<file path="config.mk">
export PLATFORM = asap7
export DESIGN_NAME = init_tracker
export DESIGN_NICKNAME = d
export VERILOG_FILES = /design/src/rtl/init_tracker.sv
export SDC_FILE = /design/constraint.sdc
export NUM_CORES = 1
export LEC_CHECK = 0
export BUFFER_PORTS_ARGS = -buffer_cell BUFx2_ASAP7_75t_R
export CAP_MARGIN = 20
export CORE_UTILIZATION = 60
export CORNER = BC
export CTS_CLUSTER_SIZE = 14
export DETAILED_ROUTE_END_ITERATION = 10
export GPL_TIMING_DRIVEN = 0
export PLACE_DENSITY_LB_ADDON = 0.1
export RECOVER_POWER = 100
export SLEW_MARGIN = 10
export SYNTH_ARGS = -nofsm -noshare
export SYNTH_HDL_FRONTEND = slang
export SYNTH_HIERARCHICAL = 1
export SYNTH_MINIMUM_KEEP_SIZE = 0
export SYNTH_SLANG_ARGS = --single-unit
</file>
<file path="constraint.sdc">
# times in ps, capacitances in fF
create_clock -name clk -period 460 [get_ports clk]
set_clock_uncertainty 20 [all_clocks]
set_input_delay 23 -clock clk [delete_from_list [all_inputs] [get_ports clk]]
set_output_delay 23 -clock clk [all_outputs]
set_load 1 [all_outputs]
</file>
<file path="src/rtl/init_tracker.sv">
// Per-channel init state trackers feeding a round-robin event queue that
// drains through a single valid/ready output register.

module init_tracker_ch #(
  parameter int TMO_CYCLES = 255,
  parameter int CNT_W      = 8
) (
  input  logic       clk,
  input  logic       rst,
  input  logic       start_i,
  input  logic       done_i,
  input  logic       clear_i,
  output logic       init_o,
  output logic       init_nxt_o,
  output logic       not_init_o,
  output logic       err_o,
  output logic       evt_o,
  output logic [1:0] evt_code_o
);
  typedef enum logic [1:0] {S_NOT_INIT, S_BUSY, S_INIT, S_ERR} state_e;

  // Counter holds k after k cycles in BUSY, so the timeout fires while it
  // reads TMO_CYCLES-1 and ERR lands exactly TMO_CYCLES cycles after entry.
  localparam logic [CNT_W-1:0] TMO_LAST = CNT_W'(TMO_CYCLES - 1);

  state_e           state_q, state_d;
  logic [CNT_W-1:0] cnt_q, cnt_d;
  logic             init_q, not_init_q, err_q;

  always_comb begin
    state_d    = state_q;
    cnt_d      = cnt_q;
    evt_o      = 1'b0;
    evt_code_o = 2'b00;
    case (state_q)
      S_NOT_INIT: begin
        if (start_i) begin
          state_d = S_BUSY;
          cnt_d   = '0;
        end
      end
      S_BUSY: begin
        cnt_d = cnt_q + 1'b1;
        if (clear_i) begin
          state_d    = S_NOT_INIT;
          evt_o      = 1'b1;
          evt_code_o = 2'b11;
        end else if (done_i) begin
          state_d    = S_INIT;
          evt_o      = 1'b1;
          evt_code_o = 2'b01;
        end else if (cnt_q == TMO_LAST) begin
          state_d    = S_ERR;
          evt_o      = 1'b1;
          evt_code_o = 2'b10;
        end
      end
      S_INIT, S_ERR: begin
        if (clear_i) begin
          state_d    = S_NOT_INIT;
          evt_o      = 1'b1;
          evt_code_o = 2'b11;
        end
      end
      default: state_d = S_NOT_INIT;
    endcase
  end

  assign init_nxt_o = (state_d == S_INIT);

  always_ff @(posedge clk or posedge rst) begin
    if (rst) begin
      state_q    <= S_NOT_INIT;
      cnt_q      <= '0;
      init_q     <= 1'b0;
      not_init_q <= 1'b1;
      err_q      <= 1'b0;
    end else begin
      state_q    <= state_d;
      cnt_q      <= cnt_d;
      init_q     <= (state_d == S_INIT);
      not_init_q <= (state_d == S_NOT_INIT);
      err_q      <= (state_d == S_ERR);
    end
  end

  assign init_o     = init_q;
  assign not_init_o = not_init_q;
  assign err_o      = err_q;
endmodule

module init_tracker #(
  parameter  int NUM_CH     = 4,
  parameter  int TMO_CYCLES = 255,
  parameter  int CNT_W      = 8,
  localparam int CH_W       = (NUM_CH > 1) ? $clog2(NUM_CH) : 1
) (
  input  logic              clk,
  input  logic              rst,
  input  logic [NUM_CH-1:0] start_i,
  input  logic [NUM_CH-1:0] done_i,
  input  logic [NUM_CH-1:0] clear_i,
  output logic [NUM_CH-1:0] init_o,
  output logic [NUM_CH-1:0] not_init_o,
  output logic [NUM_CH-1:0] err_o,
  output logic              all_init_o,
  output logic              evt_valid_o,
  input  logic              evt_ready_i,
  output logic [CH_W-1:0]   evt_ch_o,
  output logic [1:0]        evt_code_o,
  output logic              evt_ovf_o
);
  typedef struct packed {
    logic [CH_W-1:0] ch;
    logic [1:0]      code;
  } evt_t;

  logic [NUM_CH-1:0]      ch_evt, init_nxt;
  logic [NUM_CH-1:0][1:0] ch_code;
  logic [NUM_CH-1:0]      pend_q, pend_d;
  logic [NUM_CH-1:0][1:0] pcode_q, pcode_d;
  logic                   ovf_q, ovf_d, vld_q, vld_d, all_init_q, all_init_d;
  evt_t                   out_q, out_d;
  logic [CH_W-1:0]        rr_q, rr_d, idx, gnt;
  logic                   load_en, found;

  for (genvar g = 0; g < NUM_CH; g++) begin : g_ch
    init_tracker_ch #(
      .TMO_CYCLES (TMO_CYCLES),
      .CNT_W      (CNT_W)
    ) u_ch (
      .clk        (clk),
      .rst        (rst),
      .start_i    (start_i[g]),
      .done_i     (done_i[g]),
      .clear_i    (clear_i[g]),
      .init_o     (init_o[g]),
      .init_nxt_o (init_nxt[g]),
      .not_init_o (not_init_o[g]),
      .err_o      (err_o[g]),
      .evt_o      (ch_evt[g]),
      .evt_code_o (ch_code[g])
    );
  end

  always_comb begin
    pend_d     = pend_q;
    pcode_d    = pcode_q;
    ovf_d      = ovf_q;
    vld_d      = vld_q;
    out_d      = out_q;
    rr_d       = rr_q;
    all_init_d = &init_nxt;
    load_en    = !vld_q || evt_ready_i;
    found      = 1'b0;
    gnt        = '0;
    idx        = '0;

    // rr_q is the first channel to look at: one past the last grant.
    for (int i = 0; i < NUM_CH; i++) begin
      idx = CH_W'((int'(rr_q) + i) % NUM_CH);
      if (!found && pend_q[idx]) begin
        found = 1'b1;
        gnt   = idx;
      end
    end

    if (load_en) begin
      vld_d = found;
      if (found) begin
        out_d.ch     = gnt;
        out_d.code   = pcode_q[gnt];
        pend_d[gnt]  = 1'b0;
        rr_d         = (int'(gnt) == NUM_CH - 1) ? '0 : gnt + 1'b1;
      end
    end

    // Checking pend_d (post-load) lets an event racing its own load stay
    // pending without counting as an overwrite.
    for (int c = 0; c < NUM_CH; c++) begin
      if (ch_evt[c]) begin
        if (pend_d[c]) ovf_d = 1'b1;
        pend_d[c]  = 1'b1;
        pcode_d[c] = ch_code[c];
      end
    end
  end

  always_ff @(posedge clk or posedge rst) begin
    if (rst) begin
      pend_q     <= '0;
      pcode_q    <= '0;
      ovf_q      <= 1'b0;
      vld_q      <= 1'b0;
      out_q      <= '0;
      rr_q       <= '0;
      all_init_q <= 1'b0;
    end else begin
      pend_q     <= pend_d;
      pcode_q    <= pcode_d;
      ovf_q      <= ovf_d;
      vld_q      <= vld_d;
      out_q      <= out_d;
      rr_q       <= rr_d;
      all_init_q <= all_init_d;
    end
  end

  assign all_init_o  = all_init_q;
  assign evt_valid_o = vld_q;
  assign evt_ch_o    = out_q.ch;
  assign evt_code_o  = out_q.code;
  assign evt_ovf_o   = ovf_q;
endmodule

</file>
* Word-level counts from Yosys, hierarchy flattened
Cells that the tools add are included.
Word-level totals: logic and storage cells 214, output and inout port bits 19, register bits after elaboration 73, input bits 15
Operators by class: mux-type cells 107, order comparisons 6, bitwise logic cells 2, equal/unequal tests 29, reductions and logical operators 31, add/subtract/negate cells 8
Operators by type and width (count):
- $mux W2 | 42
- $pmux W8 S2 | 4
- $mux W1 | 37
- $add A8 B1 Y8 const B | 4
- $eq A2 B2 Y1 const B | 16
- $eq A8 B8 Y1 const B | 4
- $mux W8 | 4
- $pmux W2 S3 | 4
- $logic_not A2 Y1 | 8
- $pmux W2 S2 | 4
- $lt A2 B3 Y1 const B | 5
- $eq A2 B1 Y1 const B | 5
- $reduce_and A2 Y1 | 5
- $bmux W1 S2 | 4
- $mux W4 | 2
- $ne A2 B2 Y1 const B | 4
- $pmux W1 S2 | 4
- $reduce_bool A2 Y1 | 4
- $reduce_or A2 Y1 | 4
- $add A2 B1 Y2 const B | 2
- $add A2 B2 Y2 const B | 2
- $and A4 B4 Y4 | 1
- $bmux W2 S2 | 1
- $logic_and A1 B1 Y1 | 4
- other kinds (6) | 9

* Logic depth before layout (Yosys ltp)
Gate-level depths: netlist of run 1.
depth after elaboration 28, gate-level depth with buffers 9, mapped depth without buffers 8

* By module
Netlist of run 1, hierarchy kept.
By module, submodules not included:
- init_tracker_ch | seq. area each 4.928 um2, cells an instance 74, area each 10.366 um2, instances 4
- init_tracker | seq. area each 7.961 um2, cells an instance 124, area each 17.875 um2, instances 1

* Least setup slack after synthesis of run 1
Ideal clock, no wire load.
path kind reg-to-reg, start reg g_ch[3].u_ch.cnt_q[2], end reg ovf_q (netlist: evt_ovf_o), data arrival time 195.9 ps, cell stages (with the launch flop) 8, slack 229.4 ps, setup time 14.7 ps, buffers on the path 0, required time 425.3 ps, clock period less this slack 230.6 ps, cell sequence DFFASRHQNx1 -> OR4x1 -> OR5x1 -> INVx1 -> AO21x1 -> AND2x2 -> OA31x2 -> OR4x1
On the way: word-level cells in the longest chain between the ends 6
RTL lines:
- start: declaration | RTL line 27 | logic [CNT_W-1:0] cnt_q, cnt_d;
- start signal: assignment | RTL line 80 | cnt_q <= cnt_d;
- $eq A8 B8 Y1 | RTL line 52 | end else if (cnt_q == TMO_LAST) begin
- $mux W1 | RTL line 52
- $mux W1 | RTL line 48 | end else if (done_i) begin
- $mux W1 | RTL line 44 | if (clear_i) begin
- $pmux W1 S2 | RTL line 35 | case (state_q)
- named net ch_evt[3] | RTL line 118 | logic [NUM_CH-1:0] ch_evt, init_nxt;
- $mux W1 | RTL line 181 | if (ch_evt[c]) begin
- named net ovf_d | RTL line 122 | logic ovf_q, ovf_d, vld_q, vld_d, all_init_q, all_init_d;
- end signal: assignment | RTL line 201 | ovf_q <= ovf_d;
- end: declaration | RTL line 122
The timed path passes the listed nets, and every way through them passes these cells. A chain may end at the register's enable or synchronous reset.

* Worst setup path in the final report of run 1
Ends and elaborated chain as after synthesis.

==> results of run 1 <==
## timing repair
item / CTS / global route
hold buffers: 47 / 2
hold endpoints to repair: 124 / 2
endpoints found under the setup margin: 0 / 0
## state kept, by name, indices dropped and copies added (netlist names)
name                  flops
evt_ch_o                  2
all_init_o                1
g_ch.u_ch/cnt_q          32
evt_valid_o               1
evt_ovf_o                 1
g_ch.u_ch/state_q         8
g_ch.u_ch/not_init_o      4
pcode_q                   8
pend_q                    4
g_ch.u_ch/err_o           4
rr_q                      2
g_ch.u_ch/init_o          4
evt_code_o                2
## cell usage in the layout (no fill, tap or decap), types with 4 or more instances in the layout
cell type | Yosys | routed
OA21x2 | 24 | 24
XOR2x2 | 8 | 8
AO21x2 | 4 | 4
DFFASRHQNx1 | 73 | 73
AOI22x1 | 4 | 4
NAND3x1 | 4 | 4
OR2x4 | 4 | 4
AO221x1 | 4 | 4
AND4x1 | 4 | 4
AO21x1 | 35 | 35
OAI22x1 | 4 | 4
INVx1 | 81 | 86
OR4x1 | 13 | 13
OA31x2 | 5 | 5
NAND2x1 | 19 | 19
AND2x2 | 18 | 18
OA211x2 | 13 | 13
NOR2x1 | 28 | 28
AOI221x1 | 6 | 6
OR3x1 | 16 | 16
TIEHIx1 | 5 | 73
OAI21x1 | 13 | 13
OR5x1 | 8 | 8
BUFx2 | 2 | 100
## area by class of cell
| class | instances | area share (%) |
|---|---|---|
| Clock buffer | 13 | 1.91 |
| Sequential cell | 73 | 38.5 |
| Timing Repair Buffer | 82 | 8.33 |
| Clock inverter | 3 | 0.345 |
| Multi-Input combinational cell | 245 | 37.0 |
| Tap cell | 72 | 2.92 |
| Tie cell | 73 | 4.45 |
| Buffer | 11 | 1.26 |
| Inverter | 86 | 5.24 |
## routing by layer
layer	GRT usage (%)	routed length (um)	share of wire, %	vias to the layer above
M1	-	-	-	1661
M2	23.1	393	38	2364
M3	18.7	519	50	265
M4	2.59	101	9.7	24
M5	2.68	25	2.4	3
M6	0	3	0.29	0
M7	0	0	0	-
## through the flow
stage          instances  power, mW  worst slack [ps]  hold slack, ps
2_1_floorplan        488      0.592               229            6.00
3_3_place_gp         593      0.635               222            26.2
3_5_place_dp         593      0.642               220            26.3
4_1_cts              656      0.808               214           0.205
5_1_grt              658      0.835               207            1.33
6_report             658      0.807               212            3.42
## power groups by stage
stage / logic [mW] / clock network (mW) / registers (mW)
2_1_floorplan: 0.289 / 0 / 0.303
3_3_place_gp: 0.325 / 0 / 0.310
3_5_place_dp: 0.331 / 0 / 0.311
4_1_cts: 0.343 / 0.160 / 0.306
5_1_grt: 0.358 / 0.167 / 0.310
6_report: 0.343 / 0.158 / 0.306
## worst min-delay path: stages
cell and delay, ps:
BUFx2 10, BUFx2 14, OR3x1 13, AOI22x1 8
OA21x2 16
## final timing paths
| path | start | to |
|---|---|---|
| worst max-delay path | g_ch[3].u_ch/cnt_q[2] | evt_ovf_o |
| worst min-delay path | done_i[0] | pcode_q[1] |
| worst max register to register | g_ch[3].u_ch/cnt_q[2] | evt_ovf_o |
| worst min register to register | g_ch[2].u_ch/cnt_q[0] | g_ch[2].u_ch/cnt_q[0] |
| max in group asynchronous | rst | g_ch[3].u_ch/not_init_o |
| min in group asynchronous | rst | pcode_q[0] |
## cells by family after synthesis
| logic type | after synthesis |
|---|---|
| other | 5 |
| flip-flops | 73 |
| buffers and inverters | 97 |
| XOR/XNOR | 9 |
| AND/OR/NAND/NOR | 118 |
| AO/OA/AOI/OAI | 118 |
==> results.md, run 1 <==
* Status: completed
* Internal power at about 0.49 mW
* Tmin final at between 200 and 250 ps
* Yosys cell types at 36
* Top post-synthesis cells by area: DFFASRHQNx1, INVx1, AO21x1
* R2R depth at 7
* Buf/Inv on CP at 1
* HPWL after DPL at around 730 um
* Buffers on Ports at 33
* YS warnings at 36
* VDD IR-drop max at roughly 5.2 mV
* Number of diodes at 0
* CTS tree: built
* Switching pwr at about 0.32 mW
* Post-CTS Resized at 0
* Reg-to-reg slack, setup at 212 ps
* Syn_area_per_cell at ~0.14 um^2
* Cell Area, Synth at just under 60 um^2
* Post-route cell area at ~72 um^2
* Share of cells above drive strength 1 at 32.1%
* Adder-cell area share of the yosys netlist at 0%
* PD cells at about 11000 nW/um^2
* Vias in the first global route at 3890
* Routed wire length at 1.04 mm
* # DRC at 0
* Synth top area share at about 47%
* Reg power frac at a little under two fifths
* I/O Pins at 34
* Root Driver: BUFx2
* Area of the multi-input gates at 26.6 um^2
* Setup crit end kind: register
* Worst-path maximum fanout at 6
* Post-synth top cells: INVx1, DFFASRHQNx1, AO21x1, NOR2x1, OA21x2
* Die width at about 12 um
* FF/Latch Area at between 20 and 30 um^2
* Ys async rst share at 100%
* Die area at ~140 um^2
* Slowest-stage cell, CP: DFFASRHQNx1
* Switching part of the total at 39.8%
* Worst Path Arrival at 261 ps
* Final GP Congestion at between 0.5 and 0.6
* GR Util All Layers at a little under a tenth
* DRT antenna net count at 0
* Hold Crit Class: primary input to register
* Measured slew at the worst slew-check pin at 124 ps
* Cell count after synthesis at 420
* CP Launch Type: register
* DR vias at around 4300
* Clock Pin Slew Worst Setup and Hold Paths at roughly 27 ps
* Combinational Power Share at roughly 43%
* Highest Clock Rate at roughly 4000 MHz
* Maxcap violations at 0
* Clock share of power at 19.6%
* Core Area at a little under 100 um^2
* Combinational family with the most area after synthesis: compound AO/OA/AOI/OAI gates
* Nets at roughly 600
* Maximum number of pins on one net before global-route repair at 22
* Post-synthesis compound-gate area fraction at 23.3%
* Initial DRC count at ~160
* FF+latch count, synth at between 70 and 80
* Relative slew slack at between 60 and 70%
* Post-synthesis sequential area ratio at a little under half
* Setup CP Type: register to register
* Via-to-Cell Ratio at approximately 6.6
* Top delay family on crit path: simple AND/OR/NAND/NOR gates
* Pre-antenna DRT Iters at 4
* Gr ovfl total at 0
* Post-synthesis simple-gate area fraction at roughly a fifth
* Leading area contributor after synthesis: DFFASRHQNx1
* Most numerous cell in the Yosys netlist: INVx1
* CP cell instances: OR4x1 -> OR5x1 -> INVx1 -> AO21x1 -> AND2x2 -> OA31x2 -> OR4x1
* Post-CTS Setup Inserts at 0
* Final Hold Fails at 0
* Die height at roughly 12 um
* H-tree Lvls at 3
* Cts bufs inserted at 9
* Count of final max-slew check failures at 0
* Placed cell areas at around 67 um^2
* Critical Path Stages at 7
* Most used cell, CP: OR4x1
* Clock sink total at 73
* Core Rows at 36
* Xor/xnor share of the synthesized area at about 2.4%
* Leakage Power at about 33 nW
* RSZ-0062 raised after global routing: no
* Initial core utilization at 61.8%
* Max clock buf depth at 2
* CP max stage delay at slightly below 60 ps
* Area grow syn2layout at 21.0%
* Req. time, crit path at 473 ps
* Setup Viol. Count Final at 0
* Period utilization at a little over half
* Fin Setup TNS at 0 ps
* Wire length per cell at approximately 1.6 um
* Final Util at about three quarters
* Global-route wire length before repair at 1.75 mm
* Clock latency on the worst-skew pair at around 47 ps
* WHS Path Cells at 5
* # fillers at 485
* Top_reg_cell synth: DFFASRHQNx1
Power figures use the tool's default switching activity.
==> run 2, diff against run 1 <==
Settings changed: CORE_UTILIZATION 60 to 55.
Clock period 460 ps to 210 ps, I/O delays scaled along.
==> results.md, run 2 (same netlist as run 1, synthesis figures left out) <==
* Maximum number of pins on one net before global-route repair at 22
* Share of cells above drive strength 1 at 38.9%
* Slowest-stage cell, CP: DFFASRHQNx1
* Leakage Power at about 38 nW
* Final Hold Fails at 0
* Setup crit end kind: register
* Biggest regs: g_ch.u_ch/cnt_q x32, g_ch.u_ch/state_q x8, pcode_q x8
* Minimum hold slack at about 5.4 ps
* Die height at between 10 and 15 um
* Wire length per cell at approximately 1.5 um
* Die width at 12.4 um
* Global-route wire length before repair at ~1.8 mm
* Measured slew at the worst slew-check pin at approximately 130 ps
* Final GP Congestion at 0.513
* Count of final max-slew check failures at 0
* DRT antenna net count at 0
* Failing checks: negative setup slack
* Buffers on Ports at 33
* Pre-antenna DRT Iters at 4
* Cts bufs inserted at 9
* Status: finished with violations
* Clock sink total at 73
* Area of the multi-input gates at 26.7 um^2
* H-tree Lvls at 3
* PD cells at about 26000 nW/um^2
* Setup CP Type: register to register
* Maxcap violations at 0
* Tmin final at between 200 and 250 ps
* Period utilization at 108%
* HPWL after DPL at around 730 um
* GR Util All Layers at 8.99%
* Largest register FFs at 32
* Gr ovfl total at 0
* Nets at roughly 650
* Area grow syn2layout at 29.1%
* Initial DRC count at ~110
* FF/Latch Area at around 28 um^2
* Vias in the first global route at between 4000 and 5000
* Req. time, crit path at roughly 230 ps
* Most frequent cells in the layout: BUFx2, INVx1, DFFASRHQNx1, TIEHIx1, AO21x1
* I/O Pins at 34
* Root Driver: BUFx2
* CP cell instances: BUFx2 -> INVx1 -> OA21x2 -> AO21x2 -> AND2x2 -> OA31x2 -> OR4x1
* Setup Viol. Count Final at 15
* RSZ-0062 raised after global routing: yes
* Initial core utilization at 56.1%
* DR vias at about 4400
* Die area at approximately 150 um^2
* Hold Crit Class: primary input to register
* # DRC at 0
* Core Rows at 38
* Core Area at 106 um^2
* Number of diodes at 0
* Highest Clock Rate at between 4000 and 5000 MHz
* Clock Pin Slew Worst Setup and Hold Paths at roughly 28 ps
* Clock latency on the worst-skew pair at 48 ps
* Relative slew slack at 59.6%
* Routed wire length at 1.07 mm
* Max clock buf depth at 2
* VDD IR-drop max at 17.8 mV
* Setup slack after layout at -16.9 ps
* CP Launch Type: register
* Top reg by flops: g_ch.u_ch/cnt_q
* Worst Path Arrival at approximately 250 ps
* Commonest non-fill, non-tap cell in the layout: BUFx2
* Worst-path maximum fanout at 9
* Via-to-Cell Ratio at a little over 6
* # fillers at 531
* CTS tree: built
* Final Util at 72.4%
* CP max stage delay at approximately 42 ps
* Fin Setup TNS at -77.6 ps
## run 2: cell count changes in the layout (fill, tap and decap cells not counted)
cell    delta
INVx1      -4
BUFx3     +25
BUFx6f     +4
BUFx2     +19
AO22x1     -1
AO22x2     +1
BUFx12     +2
AO21x1     -5
AO21x2     +5
INVx2      +3
## run 2: power breakdown
part	leakage, nW	switching (mW)	internal, mW
logic	27.9	0.446	0.472
registers	7.99	0.0999	0.545
clock network	1.57	0.189	0.212
## run 2: final timing paths
kind / start / end / slack (ps) / depth (start not counted)
hold reg to reg: g_ch[0].u_ch/cnt_q[0] / g_ch[0].u_ch/cnt_q[0] / 21 / 1
max in group asynchronous: rst / g_ch[1].u_ch/not_init_o / 113 / 6
setup / recovery: g_ch[0].u_ch/state_q[1] / evt_ovf_o / -17 / 7
setup reg to reg: g_ch[0].u_ch/state_q[1] / evt_ovf_o / -17 / 7
hold / removal: evt_ready_i / evt_valid_o / 5 / 7
min in group asynchronous: rst / g_ch[0].u_ch/init_o / 12 / 6
## run 2: layout make-up
class | instances | share of cell area, %
multi-input combinational | 245 | 34.8
tie | 73 | 4.17
timing repair buffer | 131 | 13.3
buffer | 11 | 1.18
clock inverter | 2 | 0.209
clock buffer | 14 | 2.30
sequential | 73 | 36.1
tap | 76 | 2.89
inverter | 86 | 5.02
## run 2: what timing repair did
item                       CTS  global route
resized for setup            4             5
hold buffers                68             0
cloned                       0             0
setup endpoints to repair   16            13
setup buffers               22             8
hold endpoints to repair   139             0
pin swaps                   17             8
## run 2: worst max-delay path, delay by kind of cell, from the launching register on
family          cells  cell delay [ps]
flops               1               42
compound gates      3               65
buf+inv             2               51
simple gates        2               43
## run 2: metrics by stage
step                      std cells  worst slack (ps)  cell area [um^2]  power, mW
after floorplan                 488             -11.2              62.4       1.30
after global placement          597             -20.4              67.0       1.39
after detailed placement        597             -21.5              67.0       1.41
after CTS                       703             -14.4              76.0       1.94
after global routing            711             -21.5              76.6       2.03
final                           711             -16.9              76.6       1.96
## run 2: metal layers
layer | routed length, um | share of wire [%] | global-route usage (%)
M2 | 410 | 38 | 20.2
M3 | 558 | 52 | 18.9
M4 | 68 | 6.4 | 1.84
M5 | 30 | 2.8 | 3.18
M6 | 0 | 0 | 0
M7 | 0 | 0 | 0
==> run 3, diff against run 2 <==
Settings changed: CTS_CLUSTER_DIAMETER set to 20, SYNTH_HIERARCHICAL 1 to not set, SYNTH_MINIMUM_KEEP_SIZE 0 to not set.
==> results.md, run 3 <==
* Status: finished with violations
* Failing checks: negative setup slack
* GR Util All Layers at between 8 and 9%
* Vias in the first global route at around 4200
* GR Util M2 at between 10% and 20%
* Largest register FFs at 32
* Reg-to-reg slack, setup at -16 ps
* H-tree Lvls at 3
* Commonest non-fill, non-tap cell in the layout: BUFx2
* Gr ovfl total at 0
* Setup CP Type: register to register
* Root Driver: BUFx2
* Final Hold Fails at 0
* HPWL after DPL at 683 um
* DR vias at 4501
* Worst Path Arrival at approximately 240 ps
* # DRC at 0
* Global-route wire length before repair at between 1.5 and 2 mm
* Inst Count DP at 596
* Cell Area, Synth at ~58 um^2
* Top_reg_cell synth: DFFASRHQNx1
* Final GP Congestion at 0.528
* Req. time, crit path at approximately 220 ps
* Max clock buf depth at 2
* Setup crit start: pend_q[3]
* RR Startpoint: pend_q[3]
* PD cells at between 20000 and 30000 nW/um^2
* Clock Pin Slew Worst Setup and Hold Paths at between 20 and 30 ps
* Yosys cell types at 41
* Period utilization at 107%
* Wire length per cell at between 1.5 and 2 um
* Ys async rst share at between 90% and 100%
* Cell count after synthesis at approximately 420
* Cts bufs inserted at 9
* Post-route insts no fill at just over 700
* Maxcap violations at 0
* Nets at roughly 660
* YS warnings at 1
* Biggest regs: g_ch.u_ch.cnt_q x32, g_ch.u_ch.state_q x8, pcode_q x8
* GR Util M4 at 2.61%
* Core Rows at 37
* Measured slew at the worst slew-check pin at 112 ps
* Maximum number of pins on one net before global-route repair at 74
* Top post-synthesis cells by area: DFFASRHQNx1, INVx1, AO21x1
* Most numerous cell in the Yosys netlist: INVx1
* DRT antenna net count at 0
* CP Launch Type: register
* Post-synthesis sequential area ratio at between 40% and 50%
* Relative slew slack at about two thirds
* Pre-antenna DRT Iters at 4
* Post-synth top cells: INVx1, DFFASRHQNx1, AO21x1, OA21x2, NOR2x1
* Design Power at 1.95 mW
* VDD IR-drop max at 13.1 mV
* Worst-path maximum fanout at 10
* Synth top area share at roughly 48%
* I/O Pins at 34
* Setup Viol. Count Final at 10
* Routed wire length at roughly 1.1 mm
* M3 track demand over resource at about a fifth
* Die width at around 12 um
* Share of cells above drive strength 1 at 39.9%
* Leakage Power at about 39 nW
* GRT Max-Usage Layer: M2
* Initial DRC count at 97
* RSZ-0062 raised after global routing: yes
* Clock latency on the worst-skew pair at approximately 48 ps
* Leading area contributor after synthesis: DFFASRHQNx1
* Number of diodes at 0
* Highest Clock Rate at ~4400 MHz
* Setup slack after layout at -15.7 ps
* FF+latch count, synth at 73
* Most frequent cells in the layout: BUFx2, INVx1, DFFASRHQNx1, TIEHIx1, BUFx3
* Hold Crit Class: primary input to register
* Count of final max-slew check failures at 0
* Setup crit end kind: register
* Worst slack, placed at -25.1 ps
* Top reg by flops: g_ch.u_ch.cnt_q
* Buffers on Ports at 33
* Initial core utilization at between 50% and 60%
* R2r endpoint: evt_ovf_o
* R2R depth at 7
* Via-to-Cell Ratio at roughly 6.3
* Die height at 12.3 um
* Die area at around 150 um^2
* CTS tree: built
* Syn_area_per_cell at ~0.14 um^2
* CP Capture Point: evt_ovf_o
* Core Area at between 100 and 150 um^2
* Clock sink total at 73
* Tmin final at roughly 230 ps
* Area grow syn2layout at 31.0%
run 3: cell count changes in the layout (fill, tap and decap cells not counted), sizes merged, moves of 5 or more:
cell / before / now
AOI21: 1 / 12
AND3: 2 / 14
XOR2: 8 / 1
NOR2: 29 / 23
OA211: 13 / 6
OR4: 13 / 7
BUF: 156 / 175
AND2: 18 / 13
AOI221: 6 / 0
OR2: 5 / 11
run 3: metrics by stage:
stage	util, %	setup TNS (ps)	hold WS [ps]	area [um^2]
after global placement	64.7	-155	-0.510	65.9
final	74.7	-66.2	6.26	76.2
after CTS	72.9	-70.0	0.600	74.3
after detailed placement	64.7	-169	-0.207	65.9
after floorplan	-	-66.7	-13.8	61.4
after global routing	74.7	-142	3.50	76.2
run 3: what timing repair did:
action / in CTS / in global routing
setup buffers: 31 / 14
hold buffers: 57 / 6
gates resized for setup: 10 / 12
setup endpoints to repair: 18 / 15
endpoints found under the hold margin: 70 / 31
gates cloned: 1 / 0
pin swaps: 17 / 16
run 3: layout make-up:
class / instances / area (um^2)
clock buffers: 11 / 0.962
plain buffers: 21 / 1.75
repair buffers: 143 / 11.3
well taps: 74 / 2.16
multi-input cells: 237 / 25.1
clock inverters: 4 / 0.335
tie cells: 73 / 3.19
flip-flops and latches: 73 / 27.7
inverters: 84 / 3.76
fillers: 508 / 25.8
run 3: critical path, stage by stage (launching register included):
cell,delay (ps)
DFFASRHQNx1,46
BUFx6f,16
AND4x2,29
OR2x2,20
BUFx6f,17
OA31x2,24
AO221x1,20
AO211x2,17
run 3: layer usage:
| metal | vias to the layer above | routed length (um) |
|---|---|---|
| M1 | 1757 | - |
| M2 | 2442 | 389 |
| M3 | 258 | 577 |
| M4 | 44 | 98 |
| M5 | 0 | 25 |
| M6 | 0 | 0 |
| M7 | - | 0 |
run 3: power breakdown:
part           switching, mW  leakage (nW)  total [mW]  internal, mW
Sequential            0.0926          8.07       0.648         0.555
Clock                  0.190         0.908       0.297         0.108
Combinational          0.470          30.0        1.01         0.538
Total                  0.752          38.9        1.95          1.20
run 3: logic make-up after synthesis:
| logic type | Yosys count | share of synthesized area (%) |
|---|---|---|
| buffers and inverters | 106 | 9.51 |
| XOR/XNOR | 2 | 0.552 |
| AO/OA/AOI/OAI | 117 | 22.8 |
| flip-flops | 73 | 47.6 |
| other | 1 | 0.0753 |
| AND/OR/NAND/NOR | 118 | 19.5 |
run 3: worst min-delay path by stage:
stage / cells past startpoint / slack, ps / startpoint / to
6_report: 7 / 6 / evt_ready_i / evt_valid_o
5_1_grt: 7 / 4 / evt_ready_i / evt_valid_o
4_1_cts: 6 / 0.6 / clear_i[3] / g_ch[3].u_ch.init_o
3_5_place_dp: 2 / -0.2 / evt_ready_i / evt_valid_o
3_3_place_gp: 2 / -0.5 / evt_ready_i / evt_valid_o
2_1_floorplan: 1 / -14 / evt_ready_i / evt_valid_o
